**src/rtl/regfile_pkg.sv**
```systemverilog
// Shared types and default sizing for the multi-ported register file.
// Consumed by the clear controller and the top-level array.
package regfile_pkg;

    typedef enum logic [0:0] {
        RF_CLEAR = 1'b0,
        RF_IDLE  = 1'b1
    } rf_state_t;

    localparam int RF_XLEN_DEF  = 32;
    localparam int RF_NREGS_DEF = 32;

endpackage

```
**src/rtl/regfile_clr_ctrl.sv**
```systemverilog
// Array clear sequencer: sweeps every entry to zero after reset or on request,
// one entry per cycle, and reports progress to the array owner.
module regfile_clr_ctrl
    import regfile_pkg::*;
#(
    parameter int NREGS = RF_NREGS_DEF,
    parameter int AW    = $clog2(NREGS)
) (
    input  logic          clk,
    input  logic          rst_n,
    input  logic          clr_req,
    output logic          busy,
    output logic          clr_we,
    output logic [AW-1:0] clr_addr,
    output logic          clr_done
);

    localparam logic [AW-1:0] LAST_IDX = AW'(NREGS - 1);
    localparam logic [AW-1:0] ONE_IDX  = AW'(1);

    rf_state_t     state_r;
    rf_state_t     state_nxt_s;
    logic [AW-1:0] cnt_r;
    logic [AW-1:0] cnt_nxt_s;
    logic          done_s;

    // State and sweep counter registers; reset lands in CLEAR so the array is zeroed.
    always_ff @(posedge clk or negedge rst_n) begin
        if (!rst_n) begin
            state_r <= RF_CLEAR;
            cnt_r   <= {AW{1'b0}};
        end else begin
            state_r <= state_nxt_s;
            cnt_r   <= cnt_nxt_s;
        end
    end

    // Next-state and sweep-completion decode.
    always_comb begin
        state_nxt_s = state_r;
        cnt_nxt_s   = cnt_r;
        done_s      = 1'b0;
        case (state_r)
            RF_CLEAR: begin
                if (cnt_r == LAST_IDX) begin
                    state_nxt_s = RF_IDLE;
                    cnt_nxt_s   = {AW{1'b0}};
                    done_s      = 1'b1;
                end else begin
                    cnt_nxt_s   = cnt_r + ONE_IDX;
                end
            end
            RF_IDLE: begin
                if (clr_req) begin
                    state_nxt_s = RF_CLEAR;
                    cnt_nxt_s   = {AW{1'b0}};
                end else begin
                    state_nxt_s = RF_IDLE;
                end
            end
            default: begin
                state_nxt_s = RF_CLEAR;
                cnt_nxt_s   = {AW{1'b0}};
            end
        endcase
    end

    assign busy     = (state_r == RF_CLEAR);
    assign clr_we   = (state_r == RF_CLEAR);
    assign clr_addr = cnt_r;
    assign clr_done = done_s;

endmodule

```
**src/rtl/regfile_mp.sv**
```systemverilog
// Two-write, NRD-read register file with optional hard-wired zero entry and
// write-to-read forwarding; contents are zeroed by a background sweep.
module regfile_mp
    import regfile_pkg::*;
#(
    parameter int XLEN     = RF_XLEN_DEF,
    parameter int NREGS    = RF_NREGS_DEF,
    parameter int NRD      = 2,
    parameter int ZERO_REG = 1,
    parameter int BYPASS   = 1,
    parameter int AW       = $clog2(NREGS)
) (
    input  logic                clk,
    input  logic                rst_n,
    input  logic [NRD*AW-1:0]   rd_addr,
    output logic [NRD*XLEN-1:0] rd_data,
    input  logic                we0,
    input  logic [AW-1:0]       wa0,
    input  logic [XLEN-1:0]     wd0,
    input  logic                we1,
    input  logic [AW-1:0]       wa1,
    input  logic [XLEN-1:0]     wd1,
    input  logic                clr_req,
    output logic                busy,
    output logic                clr_done
);

    localparam logic ZERO_EN = (ZERO_REG != 0);
    localparam logic BYP_EN  = (BYPASS != 0);

    logic [XLEN-1:0] mem_r [NREGS];
    logic            busy_s;
    logic            clr_we_s;
    logic [AW-1:0]   clr_addr_s;
    logic            wen0_s;
    logic            wen1_s;
    logic [AW-1:0]   ra_s   [NRD];
    logic [XLEN-1:0] lane_s [NRD];

    regfile_clr_ctrl #(
        .NREGS (NREGS),
        .AW    (AW)
    ) u_clr_ctrl (
        .clk      (clk),
        .rst_n    (rst_n),
        .clr_req  (clr_req),
        .busy     (busy_s),
        .clr_we   (clr_we_s),
        .clr_addr (clr_addr_s),
        .clr_done (clr_done)
    );

    assign busy   = busy_s;
    assign wen0_s = we0 && !busy_s && !(ZERO_EN && (wa0 == {AW{1'b0}}));
    assign wen1_s = we1 && !busy_s && !(ZERO_EN && (wa1 == {AW{1'b0}}));

    // Storage has no reset; port 1 is written last so it wins an address collision.
    always_ff @(posedge clk) begin
        if (rst_n) begin
            if (clr_we_s) begin
                mem_r[clr_addr_s] <= {XLEN{1'b0}};
            end else begin
                if (wen0_s) mem_r[wa0] <= wd0;
                if (wen1_s) mem_r[wa1] <= wd1;
            end
        end
    end

    // Per-lane read with zero-entry masking, busy blanking and same-cycle forwarding.
    always_comb begin
        rd_data = {(NRD*XLEN){1'b0}};
        for (int i = 0; i < NRD; i++) begin
            ra_s[i] = rd_addr[i*AW +: AW];
            if (busy_s) begin
                lane_s[i] = {XLEN{1'b0}};
            end else if (ZERO_EN && (ra_s[i] == {AW{1'b0}})) begin
                lane_s[i] = {XLEN{1'b0}};
            end else if (BYP_EN && we1 && (wa1 == ra_s[i])) begin
                lane_s[i] = wd1;
            end else if (BYP_EN && we0 && (wa0 == ra_s[i])) begin
                lane_s[i] = wd0;
            end else begin
                lane_s[i] = mem_r[ra_s[i]];
            end
            rd_data[i*XLEN +: XLEN] = lane_s[i];
        end
    end

endmodule
```
**config.mk**
```make
export PLATFORM = ihp-sg13g2
export DESIGN_NAME = regfile_mp
export DESIGN_NICKNAME = d
export VERILOG_FILES = /design/src/rtl/regfile_pkg.sv /design/src/rtl/regfile_clr_ctrl.sv /design/src/rtl/regfile_mp.sv
export SDC_FILE = /design/constraint.sdc
export NUM_CORES = 2
export LEC_CHECK = 0
export BUFFER_PORTS_ARGS = -buffer_cell sg13g2_buf_1
export CORE_ASPECT_RATIO = 2
export CORE_MARGIN = 35
export CORE_UTILIZATION = 25
export CTS_CLUSTER_SIZE = 8
export DETAILED_ROUTE_END_ITERATION = 7
export SLEW_MARGIN = 30
export SYNTH_ARGS = -nofsm -noshare
export SYNTH_HDL_FRONTEND = slang
export SYNTH_SLANG_ARGS = --single-unit
export TNS_END_PERCENT = 10
```
**constraint.sdc**
```tcl
create_clock -name clk -period 1.6 [get_ports clk]
set_clock_uncertainty 0.05 [all_clocks]
set_input_delay 0.08 -clock clk [delete_from_list [all_inputs] [get_ports clk]]
set_output_delay 0.08 -clock clk [all_outputs]
set_load 0.02 [all_outputs]
```
==> results.cfg <==
[die]
io_pins = 155
num_tap_cells = 0
num_rows = 267
dieArea_mm2 = 0.626
dieWidth_um = 577
initial_core_util_pct = 25.1
die_h_mm = 1.08
core_area_mm2 = 0.512

[routing]
vias = 69299
finalWirelength_mm = 502
vias_per_cell = 7.63
drtAntennaViolNets = 0
drc = 0
wire_per_inst_um = 55.3
drtIter0Drc = 8474
dr.pass1.iters = 5

[timing]
hold_viol = 0
slew_violations = 0
max_freq_mhz = 446
post-route-period-util_pct = 140
max_slew_margin_pct = 80.0
worst_slew_pin_slew_ps = 502
period_needed_ps = 2240
drv_fanout = 0
worst_slack_ps = -642
setup_viol_count_final = 1088
rsz0062_at_grt = true
whs_ps = 123

[global_routing]
track_usage_pct = 9.92
grt_pass1_wl_mm = 655
gr-total-overflow = 0
grt_max_degree = 9
antenna_found_initial = 18
grt_pass1_vias = 61176

[critical_path]
rr_worst_depth = 15
rrSetupSlack_ps = -570
reg2reg_to = mem_r[20][3]
cp_data_arrival_time_ps = 2110
crit_chain = buf_1 > buf_8 > buf_2 > buf_2 > buf_2 > mux2_1 > a21oi_1 > nand3_1 > a21oi_1 > or4_1 > buf_8 > o21ai_1 > buf_4 > buf_8
cp_slowest_stage_delay_ps = 220
path_buf_inv = 8
worstSetupEndpointType = output port
cp_top_family = buffers and inverters
cp.depth = 14
crit_fanout = 8
worstPathRequired_ps = 1470
r2r-start = u_clr_ctrl.state_r
critPathKind = in2out
slowest_stage = mux2_1
cp-start-kind = input port

[logic_synthesis]
yosysUniqueCellTypes = 39
synth_cells = 6595
netlist.area_leader.share_pct = 39.2
synthTopCellsByArea = dfrbpq_1 (39%), mux2_1 (16%), mux4_1 (15%)
yosys-top-cells-count = mux2_1 (1132), dfrbpq_1 (1030), nand2_1 (669), o21ai_1 (552), mux4_1 (493)
synth_sequential_area_ratio_pct = 39.2
ys.flop_type = dfrbpq_1
synth_area_mm2 = 0.129
synth_seq_cells = 1030
yosysWarnings = 1
syn_avg_cell_area_um2 = 19.5
yosysMostFrequentCell = mux2_1
yosysTopAreaCell = dfrbpq_1

[finish]
n_antenna_cell = 0
drive_gt1_share_pct = 17.7
syn_to_final_growth_pct = 29.1
finalNetCount = 9169

[clock_network]
clkTransAtPathRegs_ps = 30
cts_buffers = 170
clock-root-buffer = buf_16
cts_tree = built
insertion_delay_ps = 420
cts_sinks = 1030
htreeDepth = 5
clock_path_buffers = 4

[min_path]
hp-class = in2reg
min_from = wd1[26]
hold_depth = 3
worstHoldEndpoint = mem_r[16][26]

[power_and_ir_drop]
finalPower_uw = 77500
p_leak_uw = 22.9
power.density_mw_per_mm2 = 467
ir_worst_vdd_v = 0.0272

[flow_run]
drv_cap = 0

[outcome]
status = finished with violations
violations = setup timing

[placement]
gp_congestion = 0.611
portBuffers = 154
dp_hpwl_mm = 415
## power by group
part | switching (µW) | internal (µW)
clock network | 9180 | 15800
registers | 1140 | 37400
logic | 6650 | 7390
## worst register-to-register path: stages (launching register included)
cell and delay, ps:
dfrbpq_2 220, buf_1 110, buf_8 80, buf_2 80
nand3_1 100, buf_2 120, buf_1 80, o21ai_1 100
nand4_1 110, buf_2 120, a22oi_1 110, buf_8 150
buf_1 100, buf_1 180, mux2_1 210, mux2_1 120
## layout by cell type (no fill, tap or decap), types with 51 or more instances in the layout
cell type  Yosys  layout
buf_16        31     336
and2_1        76      70
nand3b_1     150     150
nand2_1      669     660
buf_2        401     412
mux4_1       493     493
buf_1        231     869
buf_8         90     494
nor2b_1       53      51
o21ai_1      552     552
mux2_1      1132    1129
nand3_1      379     379
tiehi          1    1024
buf_4        209     268
dfrbpq_1    1030    1020
a22oi_1      154     154
nor2_1       269     253
a221oi_1      92      92
a21oi_1      361     351
## flip-flops by register name (all words and copies together) (netlist names)
signal               cells
u_clr_ctrl.state_r       1
mem_r                 1024
u_clr_ctrl.clr_addr      5
## logic make-up (layout without fill, tap and decap cells)
kind of cell	Yosys count	in the layout	share of synthesized area, %
simple gates	1724	1724	11.4
mux	1625	1625	30.6
compound gates	1183	1183	9.03
flops	1030	1030	39.2
buf+inv	1008	2472	9.43
xor+xnor	24	24	0.271
other cells	1	1024	0.00564
## metrics by stage
stage | instance area, µm² | cells | setup WS [ps] | utilization [%] | TNS [ps]
final | 166000 | 9082 | -642 | 32.5 | -411590
after global routing | 166000 | 9082 | -854 | 32.5 | -554550
after CTS | 165000 | 9038 | -767 | 32.2 | -429090
after detailed placement | 155000 | 8785 | -956 | 30.2 | -428970
after global placement | 155000 | 8785 | -959 | 30.2 | -417240
after floorplan | 136000 | 7618 | 82.6 | - | 0
## layer usage
metal	part of all wire, %	wire length [µm]	GRT usage (%)
Metal5	0.18	914	0.00855
Metal4	19	93800	4.12
Metal3	35	176000	12.3
Metal2	46	232000	24.9
## layout make-up
class                           count  area [µm²]
Fill cell                       32555      346000
Multi-Input combinational cell   4556       66300
Sequential cell                  1030       50500
Timing Repair Buffer             2252       33700
Clock buffer                      173        7850
Tie cell                         1024        7430
Inverter                           46         258
Clock inverter                      1        7.26
## worst max path at each step
stage	start	endpoint	slack, ps
finish	rd_addr[5]	rd_data[32]	-640
global route	u_clr_ctrl.state_r	rd_data[33]	-850
CTS	u_clr_ctrl.state_r	rd_data[50]	-770
detailed placement	rd_addr[7]	rd_data[63]	-960
global placement	rd_addr[7]	rd_data[63]	-960
floorplan	wa0[3]	mem_r[7][11]	80
## repair_timing
item                       in CTS  in global routing
hold endpoints to repair      185                  0
setup endpoints to repair    1084               1089
hold buffers                   46                  0
gates resized for setup       173                154
pin swaps                      46                 46
setup buffers                  38                 48
Power figures use the tool's default switching activity.
